**config.mk**
```make
export PLATFORM = ihp-sg13g2
export DESIGN_NAME = tbuart_rx
export DESIGN_NICKNAME = d
export VERILOG_FILES = /design/src/rtl/tbuart_pkg.sv /design/src/rtl/tbuart_sync.sv /design/src/rtl/tbuart_rx.sv
export SDC_FILE = /design/constraint.sdc
export NUM_CORES = 1
export LEC_CHECK = 0
export BUFFER_PORTS_ARGS = -buffer_cell sg13g2_buf_2
export CAP_MARGIN = 20
export CORE_MARGIN = 20
export CORE_UTILIZATION = 27
export DETAILED_ROUTE_END_ITERATION = 7
export PLACE_DENSITY_LB_ADDON = 0.1
export REMOVE_ABC_BUFFERS = 1
export SETUP_SLACK_MARGIN = 0.2
export SLEW_MARGIN = 20
export SYNTH_ARGS = -nofsm -noshare
export SYNTH_HDL_FRONTEND = slang
export SYNTH_SLANG_ARGS = --single-unit
```
**constraint.sdc**
```tcl
create_clock -name clock -period 1.6 [get_ports clock]
set_input_delay 0.08 -clock clock [delete_from_list [all_inputs] [get_ports clock]]
set_output_delay 0.08 -clock clock [all_outputs]
set_load 0.01 [all_outputs]
```
**src/rtl/tbuart_pkg.sv**
```systemverilog
// Shared types and constants for the tbuart 8N1 receiver.
// The optional parity stage is enabled by defining TBUART_PARITY_EN.
package tbuart_pkg;

    typedef enum logic [2:0] {
        IDLE   = 3'd0,
        START  = 3'd1,
        DATA   = 3'd2,
        PARITY = 3'd3,
        STOP   = 3'd4,
        BREAK  = 3'd5
    } state_t;

    localparam logic [7:0] ASCII_LF = 8'h0A;
    localparam int         TIMER_W  = 16;

    // Half a bit period, used to land the start-bit check mid-bit.
    function automatic logic [TIMER_W-1:0] half_bit_count(input int clksPerBit);
        return TIMER_W'(clksPerBit / 2);
    endfunction

endpackage

```
**src/rtl/tbuart_sync.sv**
```systemverilog
// Two-flop synchronizer for an asynchronous single-bit input.
// Both flops reset to RESET_VAL so an idle-high line reads as idle.
module tbuart_sync #(
    parameter logic RESET_VAL = 1'b1
) (
    input  logic clock,
    input  logic resetb,
    input  logic din_i,
    output logic dout_o
);

    logic [1:0] stage_q;

    always_ff @(posedge clock or negedge resetb) begin
        if (!resetb) begin
            stage_q <= {2{RESET_VAL}};
        end else begin
            stage_q <= {stage_q[0], din_i};
        end
    end

    assign dout_o = stage_q[1];

endmodule

```
**src/rtl/tbuart_rx.sv**
```systemverilog
// 8N1 UART receiver/monitor with byte strobe, line-feed strobe and char counter.
// Define TBUART_PARITY_EN to add a parity bit (PARITY_ODD selects odd parity).
module tbuart_rx
    import tbuart_pkg::*;
#(
    parameter int CLKS_PER_BIT = 347,
    parameter int CNT_W        = 16
`ifdef TBUART_PARITY_EN
    ,
    parameter bit PARITY_ODD   = 1'b0
`endif
) (
    input  logic             clock,
    input  logic             resetb,
    input  logic             ser_rx,
    output logic [7:0]       rx_data,
    output logic             rx_valid,
    output logic             frame_err,
    output logic             line_done,
    output logic             busy,
    output logic [CNT_W-1:0] char_count
);

    localparam logic [TIMER_W-1:0] FULL_BIT = TIMER_W'(CLKS_PER_BIT);
    localparam logic [TIMER_W-1:0] HALF_BIT = half_bit_count(CLKS_PER_BIT);

    logic rxS;

    tbuart_sync #(.RESET_VAL(1'b1)) u_sync (
        .clock  (clock),
        .resetb (resetb),
        .din_i  (ser_rx),
        .dout_o (rxS)
    );

    state_t             state_q;
    logic [TIMER_W-1:0] cnt_q;
    logic [2:0]         bitIdx_q;
    logic [7:0]         shift_q;
    logic [7:0]         shift_d;
    logic [7:0]         rxData_q;
    logic               rxValid_q;
    logic               frameErr_q;
    logic               lineDone_q;
    logic [CNT_W-1:0]   charCount_q;
    logic               expire;
`ifdef TBUART_PARITY_EN
    logic               parErr_q;
`endif

    // A loaded count of N expires exactly N cycles after the load.
    assign expire  = (cnt_q == TIMER_W'(1));
    assign shift_d = {rxS, shift_q[7:1]};

    always_ff @(posedge clock or negedge resetb) begin
        if (!resetb) begin
            state_q     <= IDLE;
            cnt_q       <= '0;
            bitIdx_q    <= '0;
            shift_q     <= '0;
            rxData_q    <= '0;
            rxValid_q   <= 1'b0;
            frameErr_q  <= 1'b0;
            lineDone_q  <= 1'b0;
            charCount_q <= '0;
`ifdef TBUART_PARITY_EN
            parErr_q    <= 1'b0;
`endif
        end else begin
            rxValid_q  <= 1'b0;
            frameErr_q <= 1'b0;
            lineDone_q <= 1'b0;
            if (state_q != IDLE && state_q != BREAK && !expire) begin
                cnt_q <= cnt_q - TIMER_W'(1);
            end
            case (state_q)
                IDLE: begin
                    if (!rxS) begin
                        cnt_q   <= HALF_BIT;
                        state_q <= START;
                    end
                end
                START: begin
                    if (expire) begin
                        if (rxS) begin
                            state_q <= IDLE;
                        end else begin
                            cnt_q    <= FULL_BIT;
                            bitIdx_q <= '0;
`ifdef TBUART_PARITY_EN
                            parErr_q <= 1'b0;
`endif
                            state_q  <= DATA;
                        end
                    end
                end
                DATA: begin
                    if (expire) begin
                        shift_q <= shift_d;
                        cnt_q   <= FULL_BIT;
                        if (bitIdx_q == 3'd7) begin
`ifdef TBUART_PARITY_EN
                            state_q <= PARITY;
`else
                            state_q <= STOP;
`endif
                        end else begin
                            bitIdx_q <= bitIdx_q + 3'd1;
                        end
                    end
                end
`ifdef TBUART_PARITY_EN
                PARITY: begin
                    if (expire) begin
                        parErr_q <= ((^shift_q) ^ rxS) != PARITY_ODD;
                        cnt_q    <= FULL_BIT;
                        state_q  <= STOP;
                    end
                end
`endif
                // Leave mid-stop-bit so an immediately following start edge is seen.
                STOP: begin
                    if (expire) begin
                        if (!rxS) begin
                            frameErr_q <= 1'b1;
                            state_q    <= BREAK;
`ifdef TBUART_PARITY_EN
                        end else if (parErr_q) begin
                            frameErr_q <= 1'b1;
                            state_q    <= IDLE;
`endif
                        end else begin
                            rxValid_q   <= 1'b1;
                            rxData_q    <= shift_q;
                            lineDone_q  <= (shift_q == ASCII_LF);
                            charCount_q <= charCount_q + CNT_W'(1);
                            state_q     <= IDLE;
                        end
                    end
                end
                BREAK: begin
                    if (rxS) begin
                        state_q <= IDLE;
                    end
                end
                default: begin
                    state_q <= IDLE;
                end
            endcase
        end
    end

    assign rx_data    = rxData_q;
    assign rx_valid   = rxValid_q;
    assign frame_err  = frameErr_q;
    assign line_done  = lineDone_q;
    assign char_count = charCount_q;
    assign busy       = (state_q != IDLE);

endmodule

```
## After elaboration in Yosys (flattened, before gate mapping)

Cells that the tools add are included.

| operators by class | value |
|---|---|
| reduce and logical (&&, ||, !) cells | 10 |
| $add $sub $neg | 3 |
| equal/unequal tests | 16 |
| muxes and demuxes | 29 |

Operators by type and width:

| cell | number |
|---|---|
| two-way mux 16 bit | 5 |
| one-hot mux 16 bit (3 select lines) | 1 |
| two-way mux 3 bit | 11 |
| adder 16 x 1 -> 16 bit, second input constant | 1 |
| == test 16 x 1 -> 1 bit, second input constant | 1 |
| subtractor 16 x 1 -> 16 bit, second input constant | 1 |
| one-hot mux 3 bit (5 select lines) | 1 |
| != test 2 bit, second input constant | 7 |
| == test 3 bit, second input constant | 3 |
| two-way mux 1 bit | 9 |
| == test 8 x 4 -> 1 bit, second input constant | 1 |
| one-hot mux 3 bit (2 select lines) | 1 |
| AND reduction 6 bit | 1 |
| AND reduction 5 bit | 1 |
| adder 3 x 1 -> 3 bit, second input constant | 1 |
| == test 3 x 1 -> 1 bit, second input constant | 1 |
| == test 3 x 2 -> 1 bit, second input constant | 1 |
| zero test 3 bit | 1 |
| != test 3 bit, second input constant | 1 |
| AND reduction 3 bit | 1 |
| nonzero test 3 bit | 1 |
| logical AND 1 bit | 2 |
| two-way mux 2 bit | 1 |
| != test 2 x 1 -> 1 bit, second input constant | 1 |
| other kinds (3) | 3 |

| storage, ports and cells | value |
|---|---|
| bits of input ports | 3 |
| register bits after elaboration | 59 |
| output and inout port bits | 28 |

## Depth between registers and ports, before layout

Gate-level depths: netlist (run 1).

| depth | value |
|---|---|
| depth in word-level cells | 7 |
| depth in mapped cells | 7 |
| mapped depth without buffers | 5 |

## Hierarchy

A second synthesis (run 1) with hierarchy kept.

| second synthesis, totals | value |
|---|---|
| cell total of the unflattened synthesis | 242 |
| area, all modules | 4911.6 um^2 |

Modules (own cells, without submodules):

| module | area an instance (um^2) | instances | cells each |
|---|---|---|---|
| tbuart_rx | 4799.1 | 1 | 238 |
| tbuart_sync | 112.5 | 1 | 4 |

## Worst setup path before layout (run 1)

OpenSTA, ideal clock, no wires.

| timing path | value |
|---|---|
| path kind | flip-flop to flip-flop |
| from | register cnt_q[10] |
| to | register rxData_q[2] (netlist: rx_data[2]) |
| cell stages (with the launch flop) | 7 |
| data arrival time | 1248 ps |
| required time | 1478 ps |
| clock period less this slack | 1370 ps |
| path slack | 230 ps |
| path through | dfrbpq_1 > or4_1 > or4_1 > buf_4 > nor3_2 > buf_8 > mux2_1 |

| between the ends | value |
|---|---|
| word-level cells in the longest chain between the ends | 2 |

RTL lines:

| item | RTL line | source |
|---|---|---|
| start, declared | tbuart_rx.sv:37 | `logic [TIMER_W-1:0] cnt_q;` |
| start signal, assigned | tbuart_rx.sv:74 | `cnt_q <= cnt_q - TIMER_W'(1);` |
| == test 16 x 1 -> 1 bit | tbuart_rx.sv:52 | `assign expire = (cnt_q == TIMER_W'(1));` |
| AND reduction 3 bit (no line) | n/a |  |
| end signal, assigned | tbuart_rx.sv:134 | `rxData_q <= shift_q;` |
| end, declared | tbuart_rx.sv:41 | `logic [7:0] rxData_q;` |

Every way passes these cells.
A chain may end at the register's enable or synchronous reset.

## Worst setup path in the final report (run 1)

| timing path | value |
|---|---|
| from | register cnt_q[9] |
| to | register state_q[2] |

| between the ends | value |
|---|---|
| word-level cells in the longest chain between the ends | 3 |
| elaborated cells on any way between the ends | 5 |
| those cells by class | eq/ne (4); reduce/logical (1) |

RTL lines:

| item | RTL line | source |
|---|---|---|
| == test 16 x 1 -> 1 bit (*) | tbuart_rx.sv:52 |  |
| != test 2 bit (no line) | n/a |  |
| AND reduction 6 bit (no line) (*) | n/a |  |
| end signal, assigned | tbuart_rx.sv:57 | `state_q <= IDLE;` |
| end signal, assigned | tbuart_rx.sv:80 | `state_q <= START;` |
| end signal, assigned | tbuart_rx.sv:86 | `state_q <= IDLE;` |
| end, declared | tbuart_rx.sv:36 | `state_t state_q;` |

Every way passes the cells marked *; elsewhere a longest branch is shown, timed or not.

==> results.ini, run 1 <==
[worst_setup_path]
endpoint=state_q[2]
worstPathArrival_ns=1.52
critPathSlowestCell=or4_1
critPathMaxStageDelay_ns=0.22
path_cells=or4_1 > or4_1 > buf_2 > or2_2 > nor4_1 > nand2b_1
ff2ff_path_depth=6
r2r_slack_ns=0.29
end_kind=flop
crit_required_ns=1.81
cp-start-kind=flop
cpMostUsedCell=or4_1
worstSetupPathType=reg2reg
r2r_end=state_q[2]
crit_fanout=8
rr_startpoint=cnt_q[9]
crit_start=cnt_q[9]

[timing]
period_share_pct=81.82
rsz0062_at_grt=no
drv_fanout=1
setup_violations=0
fin_worst_skew_ns=0.004490
fin_ws_ns=0.2910
tns_ns=0
max_freq_mhz=763.9
finalHoldViolCount=0
worst_pin_slew_ns=0.2472
finalCriticalPeriod_ns=1.309
slew_viol_final=0
max_slew_margin_pct=90.14

[power]
irDropWorstVdd_mv=6.547
power_density_mw_per_mm2=665.7
p_leak_uw=0.7765

[run_status]
violations=fanout limit
status=finished with violations

[yosys]
synth-seq-cells=59
syn_inst=249
syn_area_per_cell_sq_um=19.97
synth-compound-area-share_pct=5.182
synthMuxAreaShare_pct=5.839
synth_comb_area_leader=simple AND/OR/NAND/NOR gates
yosys.area_share.simple_pct=19.12
syn_area_sq_mm=0.004971
ys_types=30
ys_seq_area_share_pct=58.14
synth.yosys.warnings=1
synth_xor_area_share_pct=8.759

[final_layout]
stdcell_area_sq_mm=0.005939
fin_nets=327
syn2layout_area_growth_pct=19.45
multi_input_area_sq_mm=0.001963
final_cell_mix=dfrbpq_1 (59), buf_2 (36), xnor2_1 (24), buf_1 (23), buf_8 (18)
diodes=0
seqCellArea_sq_mm=0.002890
drive_above_1_share_pct=20.18
final_common_cell=dfrbpq_1
fillers=1180
final_util_pct=33.16

[run]
drv_cap=0

[min_path]
hold_path_class=reg2reg

[clock_tree]
root_buffer=buf_4
h-tree-depth=4
insertion_delay_ns=0.33
numCtsBuffers=17
cts.clk_slew.worst_paths_ns=0.03
cts_sinks=59
cts_tree=built
clockBufferDepth=2

[floorplanning]
core_sq_mm=0.01791
dieArea_sq_mm=0.03087
rows=35
die_w_um=175.7
fp.dieH_um=175.7
n_tap_cell=0
io_pins=31
start_util_pct=27.76

[drt]
vias=1971
drt_wl_total_um=8478
dr.pass1.iters=4
drtIter0Drc=77
antenna_left=0
remaining_drc_errors=0
avgRoutedWirePerCell_um=25.93
via_per_inst=6.028

[placed_design]
gp_congestion=0.4887
post-dp-hpwl_um=6194
io_buffer_count=30
dp_slack_ns=0.1440
place_area_sq_mm=0.005389

[global_routing]
grt_pass1_wl_um=13670
grt_pass1_vias=2120
antenna_found_initial=0
grt_max_degree=17
grt_usage_pct=3.967
grt_overflow=0

[Yosys cell counts, drive strengths merged]
master / count / share of area, %
dfrbpq: 59 / 58
inv: 9 / 0.99
nand2: 16 / 2.3
xor2: 6 / 1.8
buf: 10 / 2.0
nand3: 7 / 1.3
nand4: 5 / 1.1
and3: 3 / 0.77
nor2b: 6 / 1.1
mux2: 16 / 5.8
nor4: 14 / 3.3
and2: 3 / 0.55
o21ai: 15 / 2.7
a21oi: 8 / 1.5
nor3: 9 / 1.9
or2: 4 / 0.73
and4: 5 / 1.5
nand3b: 1 / 0.26
nand2b: 4 / 0.73
a21o: 3 / 0.77
or4: 3 / 0.88
xnor2: 24 / 7.0
or3: 1 / 0.26
a22oi: 1 / 0.22
nor2: 17 / 2.5
[power by group]
part / switching (uW) / internal (uW)
Combinational: 196 / 212
Sequential: 116 / 2240
Clock: 431 / 760
[logic make-up (layout without fill, tap and decap cells)]
kind of cell,count (synthesis),in the layout
buf+inv,19,97
xor+xnor,30,30
mux,16,16
compound gates,27,27
simple gates,98,98
flops,59,59
[worst max-delay path, delay by kind of cell (launching register included)]
kind | cells | cell delay (ns)
and+or+nand+nor | 5 | 0.87
buffers and inverters | 1 | 0.12
DFF | 1 | 0.20
[layout make-up]
cell class                 count  share of cell area (%)
multi-input combinational    171                   33.06
clock inverter                 5                  0.4583
clock buffer                  17                   6.599
timing repair buffer          66                   10.39
sequential                    59                   48.67
inverter                       9                  0.8249
[metal layers]
metal	vias to the layer above	wire length, um	global-route usage (%)
Metal5	-	0	0
Metal2	889	4547	9.494
Metal1	1070	-	-
Metal3	12	3864	6.690
Metal4	0	65	0
[sequential cells by signal, indices dropped and copies added, names as in the netlist]
register	count
rx_valid	1
char_count	16
cnt_q	16
frame_err	1
shift_q	8
bitIdx_q	3
u_sync.stage_q	2
rx_data	8
state_q	3
line_done	1
[per-stage QoR]
step	hold slack [ns]	std cells	total power, uW
after floorplan	0.1308	239	2618
after global placement	0.1872	299	2743
after detailed placement	0.1873	299	2746
after CTS	0.2005	323	3971
after global routing	0.2036	327	4131
final	0.1943	327	3953
[how the worst min path moves through the flow]
stage / start / depth (start not counted) / to
floorplan: ser_rx / 1 / u_sync.stage_q[0]
global placement: u_sync.stage_q[0] / 0 / u_sync.stage_q[1]
detailed placement: u_sync.stage_q[0] / 0 / u_sync.stage_q[1]
CTS: u_sync.stage_q[0] / 0 / u_sync.stage_q[1]
global route: u_sync.stage_q[0] / 0 / u_sync.stage_q[1]
finish: u_sync.stage_q[0] / 0 / u_sync.stage_q[1]
[repair_timing]
item / 4_1_cts / 5_1_grt
pin swaps: 0 / 5
gates resized for setup: 7 / 8
hold buffers: 2 / 0
setup endpoints to repair: 22 / 37
endpoints found under the hold margin: 3 / 0
setup buffers: 0 / 4
Power figures use the tool's default switching activity.
==> run 2: changes to the inputs <==
- clock period: 1.6 -> 1 ns (I/O delays scaled with it)
==> results.ini, run 2 (synthesis results as in run 1) <==
[clock_tree]
insertion_delay_ns=0.33  ; about the same
cts.clk_slew.worst_paths_ns=0.03  ; about the same
clockBufferDepth=2  ; unchanged
h-tree-depth=4  ; unchanged
cts_tree=built  ; unchanged
root_buffer=buf_4  ; unchanged
cts_sinks=59  ; unchanged
numCtsBuffers=17  ; unchanged

[timing]
period_share_pct=131.3  ; was 81.82%
worst_pin_slew_ns=0.2362  ; was 0.2472 ns
finalCriticalPeriod_ns=1.313  ; was 1.309 ns
fin_worst_skew_ns=0.004745  ; was 0.004490 ns
tns_ns=-13.21  ; was 0 ns
max_slew_margin_pct=90.58  ; was 90.14%
max_freq_mhz=761.3  ; was 763.9 MHz
setup_violations=57  ; was 0
holdWs_ns=0.1874  ; was 0.1943 ns
drv_fanout=1  ; unchanged
rsz0062_at_grt=yes  ; was no
fin_ws_ns=-0.3135  ; was 0.2910 ns
slew_viol_final=0  ; unchanged
finalHoldViolCount=0  ; unchanged

[worst_setup_path]
end_kind=flop  ; unchanged
crit_buf_inv=3  ; was 1
critPathMaxStageDelay_ns=0.22  ; about the same
critPathSlowestCell=or4_1  ; unchanged
worstPathArrival_ns=1.52  ; about the same
path_cells=or4_1 > or4_1 > buf_8 > nor3_2 > buf_2 > buf_8 > mux2_1  ; was or4_1 > or4_1 > buf_2 > or2_2 > nor4_1 > nand2b_1
crit_required_ns=1.21  ; was 1.81 ns
worstSetupPathType=reg2reg  ; unchanged
cp-start-kind=flop  ; unchanged
critPathTopFamily=simple AND/OR/NAND/NOR gates  ; unchanged
crit_fanout=6  ; was 8

[floorplanning]
fp.dieH_um=175.7  ; unchanged
n_tap_cell=0  ; unchanged
io_pins=31  ; unchanged
start_util_pct=27.76  ; unchanged
dieArea_sq_mm=0.03087  ; unchanged
rows=35  ; unchanged
die_w_um=175.7  ; unchanged
core_sq_mm=0.01791  ; unchanged

[placed_design]
post-dp-hpwl_um=6498  ; was 6194 um
io_buffer_count=30  ; unchanged
dp_slack_ns=-0.3733  ; was 0.1440 ns
gp_congestion=0.4883  ; was 0.4887

[global_routing]
use_metal3_pct=6.903  ; was 6.690%
grt_pass1_vias=2418  ; was 2120
grt_usage_pct=4.344  ; was 3.967%
antenna_found_initial=0  ; unchanged
grt_pass1_wl_um=14980  ; was 13670 um
grt_use_metal2_pct=10.95  ; was 9.494%
grt-busiest-layer=Metal2  ; unchanged
grt_overflow=0  ; unchanged
grtUsagemetal4_pct=0  ; unchanged
grt_max_degree=17  ; unchanged

[drt]
drt_wl_total_um=9550  ; was 8478 um
dr.pass1.iters=4  ; unchanged
remaining_drc_errors=0  ; unchanged
via_per_inst=5.472  ; was 6.028
vias=2249  ; was 1971
avgRoutedWirePerCell_um=23.24  ; was 25.93 um
antenna_left=0  ; unchanged
drtIter0Drc=46  ; was 77

[final_layout]
syn2layout_area_growth_pct=43.14  ; was 19.45%
diodes=0  ; unchanged
final_common_cell=buf_1  ; was dfrbpq_1
fin_nets=411  ; was 327
final_cell_mix=buf_1 (75), dfrbpq_1 (55), buf_2 (50), buf_8 (32), xnor2_1 (24)  ; was dfrbpq_1 (59), buf_2 (36), xnor2_1 (24), buf_1 (23), buf_8 (18)
drive_above_1_share_pct=31.87  ; was 20.18%
final_util_pct=39.74  ; was 33.16%

[run_status]
violations=fanout limit, setup timing  ; was fanout limit
status=finished with violations  ; unchanged

[power]
irDropWorstVdd_mv=11.61  ; was 6.547 mV
power_density_mw_per_mm2=979.1  ; was 665.7 mW/mm^2
p_leak_uw=0.7181  ; was 0.7765 uW

[min_path]
hold_path_class=in2reg  ; was reg2reg

[run]
drv_cap=0  ; unchanged

==> run 2: cell types whose count changed in the layout (fill, tap and decap cells not counted), moves of 8 or more <==
cell / delta
nor4_1: -8
buf_8: +14
nor4_2: +8
buf_1: +52
buf_2: +14
==> run 2: cell type report <==
| class | count | area, sq um |
|---|---|---|
| clock buffers | 17 | 391.9 |
| clock inverters | 5 | 27.22 |
| fillers | 1125 | 10790 |
| inverters | 9 | 52.62 |
| multi-input cells | 171 | 2145 |
| flip-flops and latches | 59 | 2898 |
| repair buffers | 150 | 1602 |
==> run 2: repair_timing <==
item,CTS,global route
pin swaps,25,25
resized for setup,37,38
hold buffers,2,0
setup buffers,12,13
cloned,0,0
endpoints found under the hold margin,2,0
endpoints found under the setup margin,59,67
==> run 2: path summary, 6_finish.rpt <==
path / startpoint / cells after the start / to / slack [ns]
hold / removal: ser_rx / 3 / u_sync.stage_q[0] / 0.19
setup reg to reg: cnt_q[10] / 7 / rx_data[3] / -0.31
max in group asynchronous: resetb / 4 / char_count[1] / 0.35
setup / recovery: cnt_q[10] / 7 / rx_data[3] / -0.31
min in group asynchronous: resetb / 2 / shift_q[0] / 0.32
hold reg to reg: u_sync.stage_q[0] / 0 / u_sync.stage_q[1] / 0.19
==> run 2: where the power goes <==
part,switching (uW),internal (uW)
Clock,718,1220
Sequential,108,3580
Combinational,612,730
Total,1440,5530
==> run 2: through the flow <==
| step | std cells | instance area, sq um | total power, uW |
|---|---|---|---|
| 2_1_floorplan | 239 | 4873 | 4188 |
| 3_3_place_gp | 362 | 5993 | 4713 |
| 3_5_place_dp | 362 | 5993 | 4705 |
| 4_1_cts | 398 | 6775 | 6838 |
| 5_1_grt | 411 | 7116 | 7273 |
| 6_report | 411 | 7116 | 6967 |
==> run 2: worst register-to-register path, stage delays in order, from the launching register on <==
cell	delay (ns)
dfrbpq_1	0.18
or4_1	0.22
or4_1	0.21
buf_8	0.09
nor3_2	0.12
buf_2	0.14
buf_8	0.09
mux2_1	0.16
==> run 2: routing by layer <==
layer / up-vias / wire, um
Metal2: 987 / 5335
Metal3: 14 / 4161
Metal5: - / 0
Metal4: 0 / 54
Metal1: 1248 / -
==> run 3: changes to the inputs <==
- RECOVER_POWER: not set -> 25
- SETUP_SLACK_MARGIN: 0.2 -> 0.5
- SLEW_MARGIN: 20 -> 15
==> results.ini, run 3 (synthesis results as in run 1) <==
[global_routing]
grt_overflow=0  ; unchanged
grt_usage_pct=4.524  ; was 4.344%
grt_pass1_vias=2487  ; was 2418
grt_max_degree=17  ; unchanged
antenna_found_initial=0  ; unchanged
grt_pass1_wl_um=15600  ; was 14980 um

[drt]
avgRoutedWirePerCell_um=22.96  ; was 23.24 um
wirelength_metal2_um=5702  ; was 5335 um
dr.pass1.iters=4  ; unchanged
via_per_inst=5.363  ; was 5.472
drt_wl_total_um=9986  ; was 9550 um
drtIter0Drc=49  ; was 46
vias=2333  ; was 2249
route.metal3.wl_um=4235  ; was 4161 um
antenna_left=0  ; unchanged
remaining_drc_errors=0  ; unchanged
wl_metal4_um=48  ; was 54 um

[final_layout]
seqCellArea_sq_mm=0.002910  ; was 0.002898 sq mm
diodes=0  ; unchanged
syn2layout_area_growth_pct=51.28  ; was 43.14%
multi_input_area_sq_mm=0.002145  ; unchanged
final_util_pct=42.00  ; was 39.74%
final_cell_mix=buf_1 (99), dfrbpq_1 (48), buf_8 (47), buf_2 (35), xnor2_1 (24)  ; was buf_1 (75), dfrbpq_1 (55), buf_2 (50), buf_8 (32), xnor2_1 (24)
drive_above_1_share_pct=31.72  ; was 31.87%
final_common_cell=buf_1  ; unchanged
fin_nets=435  ; was 411
fillers=1111  ; was 1125

[power]
p_int_uw=5525  ; was 5528 uW
p_sw_share_pct=20.64  ; was 20.65%
p_leak_uw=0.7026  ; was 0.7181 uW
power_density_mw_per_mm2=925.8  ; was 979.1 mW/mm^2
power_frac_clock_pct=27.8  ; about the same
p_seq_share_pct=53.0  ; was 52.9%
irDropWorstVdd_mv=11.52  ; was 11.61 mV
power_frac_comb_pct=19.2  ; was 19.3%
switchingPower_uw=1437  ; was 1439 uW

[clock_tree]
cts.clk_slew.worst_paths_ns=0.03  ; about the same
cts_sinks=59  ; unchanged
numCtsBuffers=17  ; unchanged
clockBufferDepth=2  ; unchanged
h-tree-depth=4  ; unchanged
insertion_delay_ns=0.33  ; about the same
cts_tree=built  ; unchanged
root_buffer=buf_4  ; unchanged

[worst_setup_path]
worstSetupPathType=reg2reg  ; unchanged
cp-start-kind=flop  ; unchanged
ff2ff_path_depth=8  ; was 7
worstPathArrival_ns=1.52  ; about the same
crit_fanout=7  ; was 6
crit_required_ns=1.21  ; about the same
end_kind=flop  ; unchanged

[timing]
rsz0062_at_grt=yes  ; unchanged
drv_fanout=1  ; unchanged
finalCriticalPeriod_ns=1.312  ; was 1.313 ns
fin_ws_ns=-0.3123  ; was -0.3135 ns
holdWs_ns=0.1293  ; was 0.1874 ns
worst_pin_slew_ns=0.2364  ; was 0.2362 ns
period_share_pct=131.2  ; was 131.3%
finalHoldViolCount=0  ; unchanged
fin_worst_skew_ns=0.004307  ; was 0.004745 ns
max_slew_margin_pct=90.57  ; was 90.58%
setup_violations=57  ; unchanged
slew_viol_final=0  ; unchanged
max_freq_mhz=762.0  ; was 761.3 MHz

[placed_design]
gp_congestion=0.4883  ; unchanged
io_buffer_count=30  ; unchanged
post-dp-hpwl_um=6498  ; unchanged

[run]
drv_cap=0  ; unchanged

[min_path]
hold_path_class=in2async  ; was in2reg

[run_status]
status=finished with violations  ; unchanged
violations=fanout limit, setup timing  ; unchanged

[floorplanning]
n_tap_cell=0  ; unchanged
core_sq_mm=0.01791  ; unchanged
rows=35  ; unchanged
fp.dieH_um=175.7  ; unchanged
io_pins=31  ; unchanged
dieArea_sq_mm=0.03087  ; unchanged
die_w_um=175.7  ; unchanged
start_util_pct=27.76  ; unchanged

==> run 3: final cells by class <==
class,count,area share (%)
inverter,9,0.6996
clock buffer,17,5.211
multi-input combinational,171,28.52
sequential,59,38.70
clock inverter,5,0.3619
timing repair buffer,174,26.51
==> run 3: worst paths after layout <==
| check | startpoint | endpoint | slack [ns] |
|---|---|---|---|
| worst max-delay path | cnt_q[10] | char_count[12] | -0.31 |
| worst min register to register | u_sync.stage_q[0] | u_sync.stage_q[1] | 0.19 |
| max in group asynchronous | resetb | u_sync.stage_q[0] | 0.46 |
| worst max register to register | cnt_q[10] | char_count[12] | -0.31 |
| worst min-delay path | resetb | char_count[14] | 0.13 |
| min in group clock | ser_rx | u_sync.stage_q[0] | 0.19 |
==> run 3: layer usage <==
layer	track usage [%]	share of wire, %
Metal5	0	0
Metal4	0	0.48
Metal3	7.038	42
Metal2	11.60	57
==> run 3: critical path, cell delays in order (launching register included) <==
cell and delay [ns]:
dfrbpq_1 0.18, or4_1 0.22, or4_1 0.21, buf_8 0.09
nor4_2 0.15, buf_8 0.13, buf_1 0.07, nand2_2 0.05
xnor2_1 0.09
==> run 3: stage by stage <==
stage | cells | power, uW | setup TNS (ns) | worst slack (ns) | instance area (sq um)
6_report | 435 | 6962 | -13.36 | -0.3123 | 7521
5_1_grt | 435 | 7270 | -17.25 | -0.4024 | 7521
4_1_cts | 418 | 6840 | -12.86 | -0.3154 | 7152
3_5_place_dp | 362 | 4705 | -14.17 | -0.3733 | 5993
3_3_place_gp | 362 | 4713 | -13.62 | -0.3496 | 5993
2_1_floorplan | 239 | 4188 | -19.74 | -0.6059 | 4873
==> run 3: repair_timing <==
action                                  4_1_cts  5_1_grt
pin swaps                                    25       24
gates resized for setup                      67       34
hold buffers                                  2        0
endpoints found under the hold margin         2        0
setup buffers                                32       17
endpoints found under the setup margin       85       85
==> run 3: power by group through the flow <==
stage / sequential, uW / combinational [uW] / clock (uW)
floorplan: 3740 / 451 / 0
CTS: 3690 / 1160 / 1990
global route: 3710 / 1470 / 2090
finish: 3690 / 1340 / 1930
global placement: 3690 / 1020 / 0
detailed placement: 3700 / 1010 / 0
